--- config.mk ---
export PLATFORM = asap7
export DESIGN_NAME = jtag_tap_driver
export DESIGN_NICKNAME = d
export VERILOG_FILES = /design/src/rtl/jtag_tap_driver.sv
export SDC_FILE = /design/constraint.sdc
export NUM_CORES = 1
export LEC_CHECK = 0
export BUFFER_PORTS_ARGS = -buffer_cell BUFx2_ASAP7_75t_R
export CORE_MARGIN = 1
export CORE_UTILIZATION = 40
export CORNER = BC
export CTS_CLUSTER_SIZE = 40
export DETAILED_ROUTE_END_ITERATION = 10
export PLACE_DENSITY = 0.68
export SLEW_MARGIN = 20
export SYNTH_ARGS = -nofsm -noshare
export SYNTH_HDL_FRONTEND = slang
export SYNTH_SLANG_ARGS = --single-unit
--- constraint.sdc ---
# times in ps, capacitances in fF
create_clock -name clock -period 240 [get_ports clock]
set_input_delay 12 -clock clock [delete_from_list [all_inputs] [get_ports clock]]
set_output_delay 12 -clock clock [all_outputs]
set_load 10 [all_outputs]
--- src/rtl/jtag_tap_driver.sv ---
// JTAG initiator: one IR scan plus optional DR scan (<=32 bits) per command; latency (IR_LEN+6+(len?len+5:0))*2*CLK_DIV+1 clocks.
// Backpressure: cmd_ready only in IDLE; commands offered while busy are dropped, never queued.
module jtag_tap_driver #(
  parameter int CLK_DIV = 2,
  parameter int IR_LEN  = 8
) (
  input  logic              clock,
  input  logic              reset,
  input  logic              cmd_valid,
  output logic              cmd_ready,
  input  logic [IR_LEN-1:0] cmd_ir,
  input  logic [5:0]        cmd_dr_len,
  input  logic [31:0]       cmd_dr_data,
  output logic              rsp_valid,
  output logic [31:0]       rsp_data,
  output logic              busy,
  output logic              TCK,
  output logic              TMS,
  output logic              TDI,
  input  logic              TDO
);

  typedef enum logic [2:0] {RESET_SEQ, IDLE, IR_SCAN, DR_SCAN, DONE} state_t;

  localparam int PW = $clog2(2 * CLK_DIV);
  localparam logic [PW-1:0] RISE = PW'(CLK_DIV - 1);
  localparam logic [PW-1:0] FALL = PW'(2 * CLK_DIV - 1);

  state_t            state;
  logic [PW-1:0]     phase;
  logic [5:0]        step;
  logic [IR_LEN-1:0] ir_q;
  logic [5:0]        len_q;
  logic [31:0]       data_q;
  logic [31:0]       capture;
  int                step_i;
  int                len_i;

  assign step_i = int'(step);
  assign len_i  = int'(len_q);

  function automatic int cycles(state_t st);
    case (st)
      IR_SCAN: return IR_LEN + 6;
      DR_SCAN: return len_i + 5;
      default: return 6;
    endcase
  endfunction

  // TMS for TCK cycle i of a sequence; the TAP always ends back in Run-Test/Idle.
  function automatic logic tms_at(state_t st, int i);
    case (st)
      RESET_SEQ: return i < 5;
      IR_SCAN: begin
        if (i < 4) return i < 2;
        else if (i < IR_LEN + 4) return i == IR_LEN + 3;
        else return i == IR_LEN + 4;
      end
      DR_SCAN: begin
        if (i < 3) return i == 0;
        else if (i < len_i + 3) return i == len_i + 2;
        else return i == len_i + 3;
      end
      default: return 1'b0;
    endcase
  endfunction

  function automatic logic tdi_at(state_t st, int i);
    logic [IR_LEN-1:0] irs;
    logic [31:0]       drs;
    if (st == IR_SCAN && i >= 4 && i < IR_LEN + 4) begin
      irs = ir_q >> (i - 4);
      return irs[0];
    end else if (st == DR_SCAN && i >= 3 && i < len_i + 3) begin
      drs = data_q >> (i - 3);
      return drs[0];
    end
    return 1'b0;
  endfunction

  always_ff @(posedge clock) begin
    if (reset) begin
      state     <= RESET_SEQ;
      phase     <= '0;
      step      <= '0;
      TCK       <= 1'b0;
      TMS       <= 1'b1;
      TDI       <= 1'b0;
      cmd_ready <= 1'b0;
      busy      <= 1'b1;
      rsp_valid <= 1'b0;
      rsp_data  <= '0;
      ir_q      <= '0;
      len_q     <= '0;
      data_q    <= '0;
      capture   <= '0;
    end else begin
      rsp_valid <= 1'b0;
      case (state)
        IDLE: begin
          if (cmd_valid && cmd_ready) begin
            ir_q      <= cmd_ir;
            len_q     <= (cmd_dr_len > 6'd32) ? 6'd32 : cmd_dr_len;
            data_q    <= cmd_dr_data;
            capture   <= '0;
            state     <= IR_SCAN;
            step      <= '0;
            phase     <= '0;
            TMS       <= 1'b1;
            TDI       <= 1'b0;
            cmd_ready <= 1'b0;
            busy      <= 1'b1;
          end else if (!cmd_ready) begin
            // one dead IDLE clock after a response keeps rsp_valid and accept apart
            cmd_ready <= 1'b1;
            busy      <= 1'b0;
          end
        end
        DONE: begin
          rsp_valid <= 1'b1;
          rsp_data  <= capture;
          state     <= IDLE;
        end
        RESET_SEQ, IR_SCAN, DR_SCAN: begin
          if (phase == RISE) begin
            TCK   <= 1'b1;
            phase <= phase + 1'b1;
            if (state == DR_SCAN && step_i >= 3 && step_i < len_i + 3)
              capture <= capture | ({31'd0, TDO} << (step_i - 3));
          end else if (phase == FALL) begin
            TCK   <= 1'b0;
            phase <= '0;
            if (step_i != cycles(state) - 1) begin
              step <= step + 6'd1;
              TMS  <= tms_at(state, step_i + 1);
              TDI  <= tdi_at(state, step_i + 1);
            end else begin
              step <= '0;
              TDI  <= 1'b0;
              case (state)
                IR_SCAN: begin
                  if (len_q != 6'd0) begin
                    state <= DR_SCAN;
                    TMS   <= 1'b1;
                  end else begin
                    state <= DONE;
                    TMS   <= 1'b0;
                  end
                end
                DR_SCAN: begin
                  state <= DONE;
                  TMS   <= 1'b0;
                end
                default: begin
                  state     <= IDLE;
                  TMS       <= 1'b0;
                  cmd_ready <= 1'b1;
                  busy      <= 1'b0;
                end
              endcase
            end
          end else begin
            phase <= phase + 1'b1;
          end
        end
        default: state <= RESET_SEQ;
      endcase
    end
  end

endmodule

--- asap7_excerpts/config.mk ---
# From asap7/config.mk (excerpt)
# A value set with ?= is a default, which the design's own settings replace.
export DONT_USE_CELLS          = *x1p*_ASAP7* *xp*_ASAP7*
export DONT_USE_CELLS          += SDF* ICG*
export PLACE_DENSITY ?= 0.60
export MIN_ROUTING_LAYER       ?= M2
export MIN_CLK_ROUTING_LAYER   ?= M4
export MAX_ROUTING_LAYER       ?= M7
--- asap7_excerpts/tech.lef ---
# From asap7/lef/asap7_tech_1x_201209.lef (excerpt)
LAYER M2
  TYPE ROUTING ;
  DIRECTION HORIZONTAL ;
  WIDTH 0.018 ;
  PITCH 0.045 0.036 ;
END M2
LAYER M3
  TYPE ROUTING ;
  DIRECTION VERTICAL ;
  PITCH 0.036 ;
  WIDTH 0.018 ;
END M3
LAYER M4
  TYPE ROUTING ;
  DIRECTION HORIZONTAL ;
  PITCH 0.048 ;
  WIDTH 0.024 ;
END M4
LAYER M5
  TYPE ROUTING ;
  DIRECTION VERTICAL ;
  PITCH 0.048 ;
  WIDTH 0.024 ;
END M5
LAYER M6
  TYPE ROUTING ;
  DIRECTION HORIZONTAL ;
  PITCH 0.064 ;
  WIDTH 0.032 ;
END M6
LAYER M7
  TYPE ROUTING ;
  DIRECTION VERTICAL ;
  PITCH 0.064 ;
  WIDTH 0.032 ;
  TYPE ROUTING ;
  DIRECTION VERTICAL ;
END M7
# From asap7/lef/asap7sc7p5t_28_R_1x_220121a.lef (excerpt)
SITE asap7sc7p5t
  CLASS CORE ;
  SIZE 0.054 BY 0.270 ;
END asap7sc7p5t
--- asap7_excerpts/setRC.tcl ---
# From asap7/setRC.tcl (excerpt)
# kohm/um and fF/um, for estimates until the routed wires are extracted.
set_layer_rc -layer M2 -resistance 4.62311E-02 -capacitance 1.84542E-01
set_layer_rc -layer M3 -resistance 3.63251E-02 -capacitance 1.53955E-01
set_layer_rc -layer M4 -resistance 2.03083E-02 -capacitance 1.89434E-01
set_layer_rc -layer M5 -resistance 1.93005E-02 -capacitance 1.71593E-01
set_layer_rc -layer M6 -resistance 1.18619E-02 -capacitance 1.76146E-01
set_layer_rc -layer M7 -resistance 1.25311E-02 -capacitance 1.47030E-01
set_wire_rc -signal -resistance 3.23151E-02 -capacitance 1.73323E-01
set_wire_rc -clock -resistance 5.13971E-02 -capacitance 1.44549E-01
--- asap7_excerpts/cells.lib ---
/* Parts of the Liberty data used for synthesis and timing (excerpt, values as in the source).
   Cells: for some kinds of gate, the type with the most instances after synthesis (run 1). It also
   covers part of the worst setup path after synthesis (run 1). Delay tables are given for some arcs
   of that path. All files have the units and conditions of the first. Other cells, attributes and
   tables are omitted. */
/* asap7/lib/NLDM/asap7sc7p5t_INVBUF_RVT_FF_nldm_220122.lib.gz */
library (asap7sc7p5t_INVBUF_RVT_FF_nldm_211120) {
  delay_model : table_lookup;
  capacitive_load_unit (1,ff);
  leakage_power_unit : "1pW";
  time_unit : "1ps";
  voltage_unit : "1V";
  nom_temperature : 0;
  nom_voltage : 0.77;
  operating_conditions (PVT_0P77V_0C) {
    process : 1;
    temperature : 0;
    voltage : 0.77;
  }
  lu_table_template (delay_template_7x7_x1) {
    variable_1 : input_net_transition;
    variable_2 : total_output_net_capacitance;
  }
  cell (BUFx3_ASAP7_75t_R) {
    area : 0.08748;
    pin (Y) {
      direction : output;
      function : "A";
      timing () {
        related_pin : "A";
        timing_sense : positive_unate;
        timing_type : combinational;
        cell_rise (delay_template_7x7_x1) {
          index_1 ("5, 10, 20, 40, 80, 160, 320");
          index_2 ("1.44, 2.88, 5.76, 11.52, 23.04, 46.08, 92.16");
          values ( \
            "11.5991, 13.2707, 16.1685, 21.4832, 31.7658, 52.1587, 92.8633", \
            "13.1278, 14.7776, 17.6644, 22.9715, 33.2555, 53.6453, 94.3518", \
            "15.8255, 17.495, 20.3944, 25.6585, 35.9459, 56.3511, 97.0527", \
            "19.397, 21.1285, 24.0605, 29.4169, 39.6587, 60.0748, 100.767", \
            "24.01, 25.8579, 28.8689, 34.2457, 44.549, 64.9698, 105.804", \
            "29.7434, 31.8028, 35.0564, 40.4207, 50.6544, 71.1613, 111.883", \
            "36.184, 38.5544, 42.1955, 48.0169, 58.3653, 78.6883, 119.356" \
          );
        }
      }
    }
    pin (A) {
      direction : input;
      capacitance : 0.693513;
    }
  }
  cell (INVx1_ASAP7_75t_R) {
    area : 0.04374;
    leakage_power () {
      value : 32.6162;
    }
    pin (Y) {
      direction : output;
      function : "!A";
    }
    pin (A) {
      direction : input;
      capacitance : 0.683716;
    }
  }
}
/* asap7/lib/NLDM/asap7sc7p5t_OA_RVT_FF_nldm_211120.lib.gz */
library (asap7sc7p5t_OA_RVT_FF_nldm_211120) {
  cell (OA211x2_ASAP7_75t_R) {
    area : 0.11664;
    leakage_power () {
      value : 109.87;
    }
    pin (Y) {
      direction : output;
      function : "(A1 * B * C) + (A2 * B * C)";
    }
    pin (A1) {
      direction : input;
      capacitance : 0.541166;
    }
    pin (A2) {
      direction : input;
      capacitance : 0.570419;
    }
    pin (B) {
      direction : input;
      capacitance : 0.437017;
    }
    pin (C) {
      direction : input;
      capacitance : 0.447261;
    }
  }
}
/* asap7/lib/NLDM/asap7sc7p5t_SIMPLE_RVT_FF_nldm_211120.lib.gz */
library (asap7sc7p5t_SIMPLE_RVT_FF_nldm_250407) {
  lu_table_template (delay_template_7x7) {
    variable_1 : input_net_transition;
    variable_2 : total_output_net_capacitance;
  }
  cell (AND5x1_ASAP7_75t_R) {
    area : 0.11664;
    pin (Y) {
      direction : output;
      function : "(A * B * C * D * E)";
      timing () {
        related_pin : "C";
        timing_sense : positive_unate;
        timing_type : combinational;
        cell_rise (delay_template_7x7) {
          index_1 ("5, 10, 20, 40, 80, 160, 320");
          index_2 ("5.76, 11.52, 23.04, 46.08, 92.16, 184.32, 368.64");
          values ( \
            "42.0192, 57.9313, 88.3999, 148.833, 269.489, 510.75, 993.306", \
            "42.8791, 58.7997, 89.2705, 149.676, 270.37, 511.614, 994.171", \
            "44.4403, 60.3535, 90.8422, 151.249, 271.946, 513.191, 995.749", \
            "47.2935, 63.2605, 93.7601, 154.182, 274.875, 516.116, 998.684", \
            "51.4765, 67.6837, 98.357, 158.784, 279.461, 520.728, 1003.24", \
            "57.4804, 73.706, 104.501, 165.255, 285.93, 527.17, 1009.67", \
            "65.9414, 82.4223, 113.256, 173.961, 295.052, 536.36, 1018.71" \
          );
        }
      }
    }
    pin (A) {
      direction : input;
      capacitance : 0.565781;
    }
    pin (B) {
      direction : input;
      capacitance : 0.521039;
    }
    pin (C) {
      direction : input;
      capacitance : 0.519626;
    }
    pin (D) {
      direction : input;
      capacitance : 0.519304;
    }
    pin (E) {
      direction : input;
      capacitance : 0.560405;
    }
  }
  cell (NAND2x1_ASAP7_75t_R) {
    area : 0.08748;
    cell_leakage_power : 73.0228;
    leakage_power () {
      value : 73.0228;
    }
    pin (Y) {
      direction : output;
      function : "(!A) + (!B)";
    }
    pin (A) {
      direction : input;
      capacitance : 1.07898;
    }
    pin (B) {
      direction : input;
      capacitance : 1.08055;
    }
  }
  cell (OR3x1_ASAP7_75t_R) {
    area : 0.08748;
    cell_leakage_power : 72.8067;
    leakage_power () {
      value : 72.8067;
    }
    pin (Y) {
      direction : output;
      function : "(A) + (B) + (C)";
    }
    pin (A) {
      direction : input;
      capacitance : 0.653695;
    }
    pin (B) {
      direction : input;
      capacitance : 0.613187;
    }
    pin (C) {
      direction : input;
      capacitance : 0.646268;
    }
  }
}
/* asap7/lib/NLDM/asap7sc7p5t_SEQ_RVT_FF_nldm_220123.lib */
library (asap7sc7p5t_SEQ_RVT_FF_nldm_220123) {
  cell (DFFHQNx1_ASAP7_75t_R) {
    area : 0.2916;
    leakage_power () {
      value : 150.698;
    }
    pin (QN) {
      direction : output;
      function : "IQN";
    }
    pin (CLK) {
      direction : input;
      capacitance : 0.52201;
    }
    pin (D) {
      direction : input;
      capacitance : 0.62135;
    }
    ff (IQN,IQNN) {
      clocked_on : "CLK";
      next_state : "!D";
    }
  }
}
==> Word-level counts from Yosys, hierarchy flattened <==
Index checks and enable logic that the tools add are counted.
{ "totals": {"ff_bits": 127, "in_bits": 50, "output_inout_bits": 38, "elab_cells": 149} }
{ "op_classes": {"addsub": 10, "order_cmp": 11, "n_eq_ne": 19, "n_shift": 3, "mux": 69, "n_bitwise": 1, "reduce_logical": 22} }
{ "ops": {"columns": ["op", "n"], "rows": [
  ["$mux 32", 7],
  ["$eq 32x5->1 const B", 2],
  ["$lt 32x3->1 const B", 2],
  ["$lt 32x4->1 const B", 2],
  ["$pmux 32 s2", 1],
  ["$mux 1", 38],
  ["$eq 32x32->1", 1],
  ["$eq 32x8->1", 1],
  ["$logic_not 32->1", 1],
  ["$lt 7x32->1", 1],
  ["$ne 7x32->1", 1],
  ["$or 32x32->32", 1],
  ["$shl 1x32->32", 1],
  ["$shr 32x32->1", 1],
  ["$shr 8x32->1", 1],
  ["$sub 32x2->32 const B", 1],
  ["$mux 6", 5],
  ["$mux 3", 5],
  ["$add 6x2->7 const B", 2],
  ["$ne 2x2->1 const B", 7],
  ["$pmux 7 s2", 1],
  ["$pmux 6 s2", 1],
  ["$reduce_and 4->1", 3],
  ["$pmux 3 s3", 1],
  ["other kinds (33)", 48]
]} }

==> Logic depth before layout (Yosys ltp) <==
Gate-level depths: netlist (run 1).
{ "depth": {"depth_word": 18, "ltp_mapped": 12, "mapped_depth_nobuf": 9} }

==> Least setup slack after synthesis (run 1) <==
No wires, ideal clock.
{ "synth_path": {"kind": "reg2reg", "start": "register step[2]", "end": "register capture[24]", "setup_ps": 15.1, "t_arrival_ps": 254.3, "t_required_ps": 224.9, "path_slack_ps": -29.3, "path_stages_with_launch": 12, "n_path_buf": 2, "synth_period_minus_slack_ps": 269.3, "cell_sequence": "DFFHQNx1 BUFx3 AND2x4 AND2x2 NAND2x1 AND4x1 OA21x2 OA21x2 OA21x2 BUFx3 AND5x1 OA21x2"} }
{ "synth_via": {"elab_chain_len": 6, "word_cells_on_any_way": 12, "classes_between": "add/sub: 1; order compare: 2; eq/ne: 1; shift: 1; mux: 3; bitwise: 1; reduce/logical: 3"} }
{ "synth_rtl": {"columns": ["element", "line", "text"], "rows": [
  ["start: declaration", "31", "logic [5:0] step;"],
  ["start signal: assignment", "134", "step <= step + 6'd1;"],
  ["parallel branches: the longest is 6 deep, another holds $lt 7x32->1", null, null],
  ["end signal: assignment", "129", "capture <= capture | ({31'd0, TDO} << (step_i - 3));"],
  ["end: declaration", "35", "logic [31:0] capture;"]
]} }
Parallel ways; which one is timed is not known. The select of a mux whose other input is x is not followed.
A chain may end at the register's enable or synchronous reset.

==> Final worst setup path (run 1) <==
{ "layout_path": {"start": "register step[2]", "end": "register TMS"} }
{ "layout_via": {"elab_chain_len": 9, "word_cells_on_any_way": 22, "classes_between": "add/sub: 1; order compare: 6; eq/ne: 5; mux: 9; reduce/logical: 1"} }
{ "layout_rtl": {"columns": ["element", "line", "text"], "rows": [
  ["parallel branches: the longest is 5 deep, another holds $lt 32x3->1", null, null],
  ["$mux 1 *", "133", "if (step_i != cycles(state) - 1) begin"],
  ["$mux 1 *", "130", "end else if (phase == FALL) begin"],
  ["$mux 1 *", "125", "if (phase == RISE) begin"],
  ["$pmux 1 s2 *", "99", "case (state)"],
  ["end signal: assignment", "135", "TMS <= tms_at(state, step_i + 1);"],
  ["end: declaration", "18", "output logic TMS,"]
]} }
Every way passes the cells marked *. The select of a mux whose other input is x is not followed.

==> The excerpt's cells in the synthesized netlist (run 1) <==
{ "synth_cells_by_type": {"columns": ["cell_type", "n", "area_um2"], "rows": [
  ["DFFHQNx1", 127, 37.033],
  ["INVx1", 101, 4.418],
  ["OA211x2", 96, 11.197],
  ["NAND2x1", 67, 5.861],
  ["OR3x1", 57, 4.986],
  ["AND5x1", 8, 0.933],
  ["BUFx3", 6, 0.525],
  ["types not in the excerpt (36)", 360, 36.960],
  ["total", 822, 101.914]
]} }

==> Slew, load and delay along the worst setup path after synthesis (run 1) <==
No wires, ideal clock.
{ "synth_path_start": {"kind": "reg2reg", "launch_clk_at_ps": 0.0} }
{ "synth_arcs": {"columns": ["cell_type", "arc", "edges", "input_transition_ps", "load_fF", "cell_delay_ps", "t_out_ps"], "rows": [
  ["DFFHQNx1", "CLK -> QN", "rise -> fall", 0.0, 4.73, 45.7, 45.7],
  ["BUFx3", "A -> Y", "fall -> fall", 33.4, 8.38, 26.6, 72.4],
  ["AND2x4", "A -> Y", "fall -> fall", 17.6, 5.10, 20.2, 92.6],
  ["AND2x2", "B -> Y", "fall -> fall", 10.4, 3.41, 18.6, 111.2],
  ["NAND2x1", "B -> Y", "fall -> rise", 12.0, 0.63, 8.0, 119.2],
  ["AND4x1", "D -> Y", "rise -> rise", 11.3, 0.64, 21.9, 141.1],
  ["OA21x2", "B -> Y", "rise -> rise", 10.2, 0.64, 15.8, 156.9],
  ["OA21x2", "B -> Y", "rise -> rise", 6.8, 0.65, 15.2, 172.0],
  ["OA21x2", "A2 -> Y", "rise -> rise", 6.4, 2.89, 18.2, 190.2],
  ["BUFx3", "A -> Y", "rise -> rise", 13.1, 5.95, 18.7, 208.9],
  ["AND5x1", "C -> Y", "rise -> rise", 15.1, 0.65, 29.6, 238.4],
  ["OA21x2", "A2 -> Y", "rise -> rise", 12.5, 0.62, 15.8, 254.3]
]} }
{ "synth_path_end": {"t_arrival_ps": 254.3, "t_required_ps": 224.9, "path_slack_ps": -29.3} }

==> results of run 1 <==
cells in the final DEF, fill, tap and decap left out, types with 7 or more instances in the layout:
master,count
AND2x2,26
AND3x1,21
AND4x1,38
AO21x1,24
AO32x1,7
AOI21x1,9
BUFx10,16
BUFx2,227
BUFx3,109
BUFx6f,26
DFFHQNx1,123
INVx1,99
NAND2x1,64
NOR2x1,17
OA211x2,96
OA21x2,60
OAI21x1,13
OR2x2,25
OR3x1,53
XNOR2x2,12
power breakdown:
group	leakage [nW]	switching, W	internal (W)
logic	82.1	0.0000916	0.000107
clock network	5.06	0.000410	0.000522
registers	21.0	0.00000322	0.000805
total	108	0.000505	0.00143
critical path, stage by stage (launching register included):
cell and delay (ps):
DFFHQNx2 46, BUFx6f 17, OR3x2 27, XNOR2x2 23
OR3x1 20, AO21x2 23, AO221x1 26, AND2x4 16
OA211x2 27, AO221x1 24, AO31x2 13
through the flow:
| step | setup TNS (ps) | instances | total power (W) | worst slack [ps] | utilization [%] |
|---|---|---|---|---|---|
| 2_1_floorplan | -580.0 | 822 | 0.0009408 | -26.10 | - |
| 3_3_place_gp | -910.3 | 1083 | 0.0009908 | -27.40 | 47.51 |
| 3_5_place_dp | -1043 | 1083 | 0.0009914 | -30.67 | 47.51 |
| 4_1_cts | -859.0 | 1269 | 0.001940 | -28.16 | 54.85 |
| 5_1_grt | -1196 | 1275 | 0.001980 | -34.47 | 55.17 |
| 6_report | -1010 | 1275 | 0.001939 | -30.86 | 55.17 |
registers in the layout, indices dropped and copies added, names as in the netlist:
signal,flops
ir_q,8
busy,1
len_q,6
state,3
capture,32
rsp_valid,1
data_q,32
cmd_ready,1
rsp_data,32
step,6
TDI,1
TMS,1
phase,2
TCK,1
logic make-up after synthesis:
kind of cell | synth area share (%)
adders and majority gates | 0.2575
DFF | 36.34
AOI/OAI and AO/OA | 25.95
buffers and inverters | 9.199
and+or+nand+nor | 25.39
xor gates and xnor gates | 2.861
cell type report:
cell class / instances / area, sq um / share of cell area [%]
timing repair buffer: 366 / 30.34 / 22.04
clock buffer: 19 / 4.039 / 2.934
sequential: 127 / 37.09 / 26.95
inverter: 103 / 4.564 / 3.316
clock inverter: 13 / 1.852 / 1.345
tap: 116 / 3.383 / 2.458
multi-input combinational: 531 / 56.37 / 40.95
path summary, 6_finish.rpt:
path	start	to	slack [ps]	cells past startpoint
worst min-delay path	cmd_dr_data[3]	data_q[3]	5	5
worst max-delay path	step[2]	TMS	-31	10
worst max register to register	step[2]	TMS	-31	10
worst min register to register	busy	busy	35	1
timing repair:
action,4_1_cts,5_1_grt
pin swaps,32,19
resized for setup,25,9
endpoints found under the hold margin,56,0
hold buffers,139,0
endpoints found under the setup margin,45,50
gates cloned,4,0
setup buffers,11,6
layer usage:
metal  GRT usage (%)  part of all wire (%)  routed length [um]  vias up
M1                 -                     -                   -     3535
M2             20.54                    39                 938     4748
M3             19.21                    51                1221      438
M4             2.596                   7.8                 188       65
M5             2.006                   2.1                  51        0
M6                 0                     0                   0        0
M7                 0                     0                   0        -
==> results.sh, run 1 <==
export IMPL_hold_viol=0
export IMPL_required_ps=297
export IMPL_critPathKind="reg -> reg"
export IMPL_wl_per_cell_um=1.882
export IMPL_io_buffers=87
export IMPL_drcViolationCount=0
export IMPL_clkSinkCount=127
export IMPL_whs_ps=4.907
export IMPL_htree_levels=4
export IMPL_finalClockSkew_ps=4.005
export IMPL_root_buffer="BUFx4"
export IMPL_critPathMaxFanout=6
export IMPL_layout_drive_gt1_share_pct=56.69
export IMPL_synth_area_leaders="DFFHQNx1 36%, OA211x2 11%, OA21x2 5.9%, NAND2x1 5.8%, OR3x1 4.9%"
export IMPL_yosysTopAreaCell="DFFHQNx1"
export IMPL_io_pins=88
export IMPL_status="finished, violations left"
export IMPL_synth_avg_cell_area_sq_um=0.1240
export IMPL_period_needed_ps=270.9
export IMPL_worst_pin_slew_ps=73.82
export IMPL_vias=8786
export IMPL_clk_latency_ps=63
export IMPL_drt_wl_total_um=2400
export IMPL_dieArea_sq_um=322.6
export IMPL_drtPass1Iterations=4
export IMPL_initial_core_util_pct=40.85
export IMPL_first_global_vias=8181
export IMPL_grt_max_degree=39
export IMPL_nets=1196
export IMPL_cts_tree="done"
export IMPL_cp_data_arrival_time_ps=328
export IMPL_p_per_area_mw_per_mm2=14090
export IMPL_numCtsBuffers=17
export IMPL_fillers=1228
export IMPL_area_growth_pct=35.05
export IMPL_cap_viol_max_count=0
export IMPL_slew_headroom_pct=76.93
export IMPL_seq_area_frac_synth_pct=36.34
export IMPL_drtAntennaViolNets=0
export IMPL_end_kind="register"
export IMPL_die_x_um=17.96
export IMPL_cp_start_kind="register"
export IMPL_placed_area_sq_um=118.5
export IMPL_drt_iter0_drc=205
export IMPL_syn_area_sq_um=101.9
export IMPL_grt_usage_pct=9.143
export IMPL_setup_violations=45
export IMPL_viasPerCell=6.891
export IMPL_synth_top_cell_area_share_pct=36.34
export IMPL_diodes=0
export IMPL_grt_pass1_wl_um=3866
export IMPL_rows=58
export IMPL_coreArea_sq_um=249.5
export IMPL_grt_setup_unrepaired="yes"
export IMPL_min_path_type="in -> reg"
export IMPL_synth_most_common_cell="DFFHQNx1"
export IMPL_leakage_nw=108.2
export IMPL_finalCritPeriodShare_pct=112.9
export IMPL_synth_distinct_cells=43
export IMPL_place_hpwl_um=1654
export IMPL_die_y_um=17.96
export IMPL_grt_overflow=0
export IMPL_clk_pin_slew_worst_paths_ps=13
export IMPL_syn_inst=822
export IMPL_place_gp_congestion=0.5880
export IMPL_violations="negative setup slack"
export IMPL_netlist_top_cells_count="127 x DFFHQNx1, 101 x INVx1, 96 x OA211x2"
export IMPL_cts_buffer_depth=2
export IMPL_synth_seq_cells=127
export IMPL_yosysWarnings=1
export IMPL_async_flop_share_pct=0
export IMPL_irDropWorstVdd_v=0.008142
export IMPL_dominantRegCellSynth="DFFHQNx1"
export IMPL_syn_num_nets=872
export IMPL_drv_slew=0
export IMPL_worst_slack_ps=-30.86
export IMPL_postLayoutCellArea_sq_um=137.6
export IMPL_fmax_ghz=3.692
Note: power is estimated with default switching activity, not from simulation.
==> run 2: changes to the inputs <==
--- a/config.mk
+++ b/config.mk
@@ -9,6 +9,7 @@
 export CORE_MARGIN = 1
 export CORE_UTILIZATION = 40
 export CORNER = BC
+export CTS_BUF_LIST = BUFx8_ASAP7_75t_R
 export CTS_CLUSTER_SIZE = 40
 export DETAILED_ROUTE_END_ITERATION = 10
 export PLACE_DENSITY = 0.68
==> run 2 against run 1 <==
  * The run still ends with negative setup slack unresolved
  * Critical path type unchanged
  * Power down 9.2%
  * Count of clock-buffer cells in the layout down 2
  * Largest power group is now registers
  * Die area stayed put
==> results.sh, run 2 (same netlist as run 1, synthesis figures left out) <==
export IMPL_status="finished, violations left"
export IMPL_violations="negative setup slack"
export IMPL_p_int_w=0.001275
export IMPL_coreArea_sq_um=249.5
export IMPL_dr_wl_m3_um=1149
export IMPL_power_net_switching_w=0.0004844
export IMPL_place_hpwl_um=1654
export IMPL_dp_cells=1083
export IMPL_vias=8470
export IMPL_grt_max_degree=39
export IMPL_wl_m4_um=169
export IMPL_reg_largest_list="capture (32), data_q (32), rsp_data (32)"
export IMPL_die_y_um=17.96
export IMPL_drtPass1Iterations=4
export IMPL_final_cell_mix="174 x BUFx2, 123 x DFFHQNx1, 114 x BUFx3"
export IMPL_final_common_cell="BUFx2"
export IMPL_diodes=0
export IMPL_root_buffer="BUFx8"
export IMPL_irDropWorstVdd_v=0.006809
export IMPL_cp_start_kind="register"
export IMPL_path_cells="BUFx3 -> NOR2x1 -> OA211x2 -> OR3x1 -> AO21x2 -> AO221x1 -> AND2x4 -> OA211x2 -> AO221x1 -> AO31x2"
export IMPL_critical_path_max_stage_delay_ps=49
export IMPL_p_clk_share_pct=43.3
export IMPL_hold_viol=0
export IMPL_viasPerCell=6.931
export IMPL_worst_slack_ps=-28.92
export IMPL_period_needed_ps=268.9
export IMPL_drtAntennaViolNets=0
export IMPL_area_growth_pct=30.11
export IMPL_required_ps=285
export IMPL_grt_pass1_wl_um=3707
export IMPL_cts_tree="done"
export IMPL_clkSinkCount=127
export IMPL_io_buffers=87
export IMPL_numCtsBuffers=17
export IMPL_drt_iter0_drc=180
export IMPL_placed_area_sq_um=118.5
export IMPL_initial_core_util_pct=40.85
export IMPL_path_buf_inv=1
export IMPL_cp_data_arrival_time_ps=314
export IMPL_wl_m2_um=925
export IMPL_finalClockSkew_ps=5.644
export IMPL_grt_usage_pct=8.719
export IMPL_place_gp_congestion=0.5880
export IMPL_nets=1143
export IMPL_wl_per_cell_um=1.880
export IMPL_fmax_ghz=3.719
export IMPL_slew_headroom_pct=75.69
export IMPL_comb_power_share_pct=10.9
export IMPL_finalCritPeriodShare_pct=112.1
export IMPL_first_global_vias=7862
export IMPL_cap_viol_max_count=0
export IMPL_critPathMaxFanout=6
export IMPL_leakage_nw=103.3
export IMPL_grt_overflow=0
export IMPL_swShare_pct=27.53
export IMPL_critPathKind="reg -> reg"
export IMPL_drcViolationCount=0
export IMPL_grt_setup_unrepaired="yes"
export IMPL_drv_slew=0
export IMPL_io_pins=88
export IMPL_rows=58
export IMPL_crit_family="compound AO/OA/AOI/OAI gates"
export IMPL_clk_pin_slew_worst_paths_ps=15
export IMPL_dieArea_sq_um=322.6
export IMPL_postLayoutCellArea_sq_um=132.6
export IMPL_setup_violations=45
export IMPL_utilization_pct=53.16
export IMPL_htree_levels=4
export IMPL_seqPwrFrac_pct=45.9
export IMPL_min_path_type="in -> reg"
export IMPL_p_per_area_mw_per_mm2=13270
export IMPL_final_cells=1222
export IMPL_drt_wl_total_um=2297
export IMPL_die_x_um=17.96
export IMPL_end_kind="register"
export IMPL_cts_buffer_depth=2
export IMPL_worst_pin_slew_ps=77.78
export IMPL_cp_slowest_cell="DFFHQNx1"
export IMPL_layout_drive_gt1_share_pct=54.52
export IMPL_clk_latency_ps=51
run 2: changes by cell type in the layout (fill, tap and decap cells not counted), moves of 2 or more:
| cell | previous run | this run |
|---|---|---|
| BUFx10 | 16 | 0 |
| BUFx2 | 227 | 174 |
| BUFx3 | 109 | 114 |
| BUFx4f | 4 | 2 |
| BUFx6f | 26 | 23 |
| BUFx8 | 0 | 17 |
run 2: timing repair:
item | CTS | global route
resized for setup | 19 | 6
cloned | 3 | 0
hold endpoints to repair | 49 | 0
setup buffers | 12 | 6
pin swaps | 12 | 21
hold buffers | 87 | 0
endpoints found under the setup margin | 45 | 45
run 2: cell type report:
type,instances,area (sq um)
multi-input cells,531,56.37
repair buffers,313,26.24
inverters,103,4.549
clock inverters,15,1.997
well taps,116,3.383
flip-flops and latches,127,37.09
fillers,1237,116.9
clock buffers,17,2.974
run 2: worst min-delay path: stages:
cell and delay (ps):
BUFx2 10, BUFx2 12, BUFx2 12, OA211x2 21
run 2: power groups by stage:
| stage | Combinational (W) | Sequential, W | Clock (W) |
|---|---|---|---|
| after floorplan | 0.000108 | 0.000833 | 0 |
| after global placement | 0.000157 | 0.000833 | 0 |
| after detailed placement | 0.000158 | 0.000833 | 0 |
| after CTS | 0.000191 | 0.000807 | 0.000767 |
| after global routing | 0.000199 | 0.000806 | 0.000791 |
| final | 0.000192 | 0.000807 | 0.000761 |
run 2: layer usage:
metal | track usage [%] | part of all wire [%] | up-vias
M7 | 0 | 0 | -
M4 | 2.208 | 7.4 | 63
M3 | 17.89 | 50 | 374
M5 | 2.131 | 2.3 | 0
M2 | 20.16 | 40 | 4604
M6 | 0 | 0 | 0
M1 | - | - | 3429
run 2: per-stage QoR:
step / setup TNS, ps / worst slack, ps / hold WS [ps] / total power, W
finish: -891.6 / -28.92 / 5.162 / 0.001760
global route: -1152 / -33.04 / 3.583 / 0.001797
CTS: -892.6 / -29.49 / 3.414 / 0.001765
detailed placement: -1043 / -30.67 / 34.48 / 0.0009914
global placement: -910.3 / -27.40 / 34.37 / 0.0009908
floorplan: -580.0 / -26.10 / 17.62 / 0.0009408
run 2: path summary, 6_finish.rpt:
path | slack (ps) | depth (start not counted) | end | start
worst max-delay path | -29 | 10 | TMS | step[0]
worst min register to register | 35 | 1 | busy | busy
worst min-delay path | 5 | 4 | data_q[6] | cmd_dr_data[6]
worst max register to register | -29 | 10 | TMS | step[0]
==> run 3: changes to the inputs <==
--- a/config.mk
+++ b/config.mk
@@ -6,13 +6,12 @@
 export NUM_CORES = 1
 export LEC_CHECK = 0
 export BUFFER_PORTS_ARGS = -buffer_cell BUFx2_ASAP7_75t_R
-export CORE_MARGIN = 1
-export CORE_UTILIZATION = 40
+export CORE_UTILIZATION = 30
 export CORNER = BC
 export CTS_BUF_LIST = BUFx8_ASAP7_75t_R
 export CTS_CLUSTER_SIZE = 40
 export DETAILED_ROUTE_END_ITERATION = 10
-export PLACE_DENSITY = 0.68
+export PLACE_DENSITY_LB_ADDON = 0.05
 export SLEW_MARGIN = 20
 export SYNTH_ARGS = -nofsm -noshare
 export SYNTH_HDL_FRONTEND = slang
==> run 3 against run 2 <==
  * The run still ends with negative setup slack unresolved
  * Sequential power about the same
  * Via count decreased by 2.5%
  * Global-route usage decreased by 1.0 points
  * Power decreased by 2.1%
  * Sequential share of layout area increased by 0.35 points
  * Routed wire length increased by 11%
  * Die area increased by 29%
  * First-iteration DRC count increased by 1.7%
  * Critical endpoint unchanged
  * Largest cell class unchanged
==> results.sh, run 3 (same netlist as run 1, synthesis figures left out) <==
export IMPL_area_growth_pct=28.43
export IMPL_whs_ps=5.337
export IMPL_critical_path_max_stage_delay_ps=57
export IMPL_setup_violations=45
export IMPL_htree_levels=4
export IMPL_fmax_ghz=3.674
export IMPL_crit_family="compound AO/OA/AOI/OAI gates"
export IMPL_required_ps=284
export IMPL_cp_data_arrival_time_ps=316
export IMPL_drtPass1Iterations=4
export IMPL_finalCritPeriodShare_pct=113.4
export IMPL_grt_max_degree=62
export IMPL_cp_slowest_cell="DFFHQNx2"
export IMPL_min_path_type="in -> reg"
export IMPL_nets=1128
export IMPL_wl_per_cell_um=2.078
export IMPL_worst_pin_slew_ps=108.6
export IMPL_drt_iter0_drc=183
export IMPL_end_kind="register"
export IMPL_min_path_cells=4
export IMPL_drcViolationCount=0
export IMPL_place_ws_ps=-30.01
export IMPL_place_hpwl_um=1905
export IMPL_grt_overflow=0
export IMPL_reg2reg_depth=9
export IMPL_cp_start_kind="register"
export IMPL_layout_drive_gt1_share_pct=53.53
export IMPL_reg_largest_list="capture (32), data_q (32), rsp_data (32)"
export IMPL_cts_buffer_depth=2
export IMPL_initial_core_util_pct=30.68
export IMPL_critPathMaxFanout=8
export IMPL_cp_depth=9
export IMPL_placed_area_sq_um=118.1
export IMPL_io_pins=88
export IMPL_worst_slack_ps=-32.16
export IMPL_violations="negative setup slack"
export IMPL_status="finished, violations left"
export IMPL_drtAntennaViolNets=0
export IMPL_die_y_um=20.43
export IMPL_grt_setup_unrepaired="yes"
export IMPL_cts_tree="done"
export IMPL_final_cell_mix="176 x BUFx2, 125 x DFFHQNx1, 101 x INVx1, 101 x BUFx3, 96 x OA211x2"
export IMPL_diodes=0
export IMPL_vias=8258
export IMPL_dieArea_sq_um=417.4
export IMPL_cpMostUsedCell="AO221x1"
export IMPL_critPathKind="reg -> reg"
export IMPL_first_global_vias=7971
export IMPL_clk_latency_ps=50
export IMPL_finalClockSkew_ps=3.724
export IMPL_io_buffers=87
export IMPL_final_common_cell="BUFx2"
export IMPL_drv_slew=0
export IMPL_numCtsBuffers=17
export IMPL_grt_usage_pct=7.724
export IMPL_place_gp_congestion=0.5661
export IMPL_cap_viol_max_count=0
export IMPL_path_buf_inv=0
export IMPL_leakage_nw=99.83
export IMPL_die_x_um=20.43
export IMPL_utilization_pct=39.41
export IMPL_path_cells="OR3x2 -> XNOR2x2 -> OR3x1 -> AO21x2 -> AO221x1 -> AND2x4 -> OA211x2 -> AO221x1 -> AO31x2"
export IMPL_viasPerCell=6.741
export IMPL_root_buffer="BUFx8"
export IMPL_slew_headroom_pct=66.06
export IMPL_period_needed_ps=272.2
export IMPL_p_per_area_mw_per_mm2=13170
export IMPL_grt_pass1_wl_um=4054
export IMPL_clk_pin_slew_worst_paths_ps=14
export IMPL_rows=67
export IMPL_coreArea_sq_um=332.1
export IMPL_drt_wl_total_um=2546
export IMPL_irDropWorstVdd_v=0.004672
export IMPL_hold_viol=0
export IMPL_clkSinkCount=127
export IMPL_postLayoutCellArea_sq_um=130.9
==> run 3: final cells by class <==
type	count	area, sq um
Clock inverter	14	1.137
Sequential cell	127	37.06
Multi-Input combinational cell	531	56.35
Tap cell	134	3.907
Clock buffer	18	3.149
Timing Repair Buffer	298	24.70
Inverter	103	4.578
Fill cell	1706	201.2
==> run 3: power breakdown <==
part	leakage (nW)	internal, W	switching, W
registers	21.0	0.000804	0.00000307
logic	75.3	0.000101	0.0000902
clock network	3.56	0.000370	0.000355
total	99.8	0.00128	0.000448
==> run 3: worst reg2reg max path: cells and delay by family, from the launching register on <==
family          cells  stage delay, ps
xor+xnor            1              24
simple gates        3              72
flops               1              57
compound gates      5             113
==> run 3: path summary, 6_finish.rpt <==
check / startpoint / endpoint / slack, ps
max reg2reg: step[2] / TMS / -32
min reg2reg: busy / busy / 35
max: step[2] / TMS / -32
min: cmd_dr_data[6] / data_q[6] / 5
==> run 3: metal layers <==
layer / GRT usage [%] / vias up / share of wire (%) / wire (um)
M1: - / 3400 / - / -
M2: 17.07 / 4469 / 41 / 1053
M3: 16.17 / 325 / 50 / 1282
M4: 2.189 / 64 / 5.6 / 143
M5: 1.998 / 0 / 2.6 / 66
M6: 0 / 0 / 0 / 0
M7: 0 / - / 0 / 0
==> run 3: stage by stage <==
stage          total power (W)  cells  TNS [ps]
6_report              0.001723   1225    -954.5
5_1_grt               0.001772   1225     -1198
4_1_cts               0.001735   1223    -904.2
3_5_place_dp         0.0009923   1089    -958.7
3_3_place_gp         0.0009920   1089    -894.6
2_1_floorplan        0.0009408    822    -580.0
==> run 3: what timing repair did <==
action,4_1_cts,5_1_grt
pin swaps,18,7
hold buffers,89,0
endpoints found under the hold margin,49,0
setup endpoints to repair,44,45
gates resized for setup,17,2
gates cloned,2,0
setup buffers,11,2
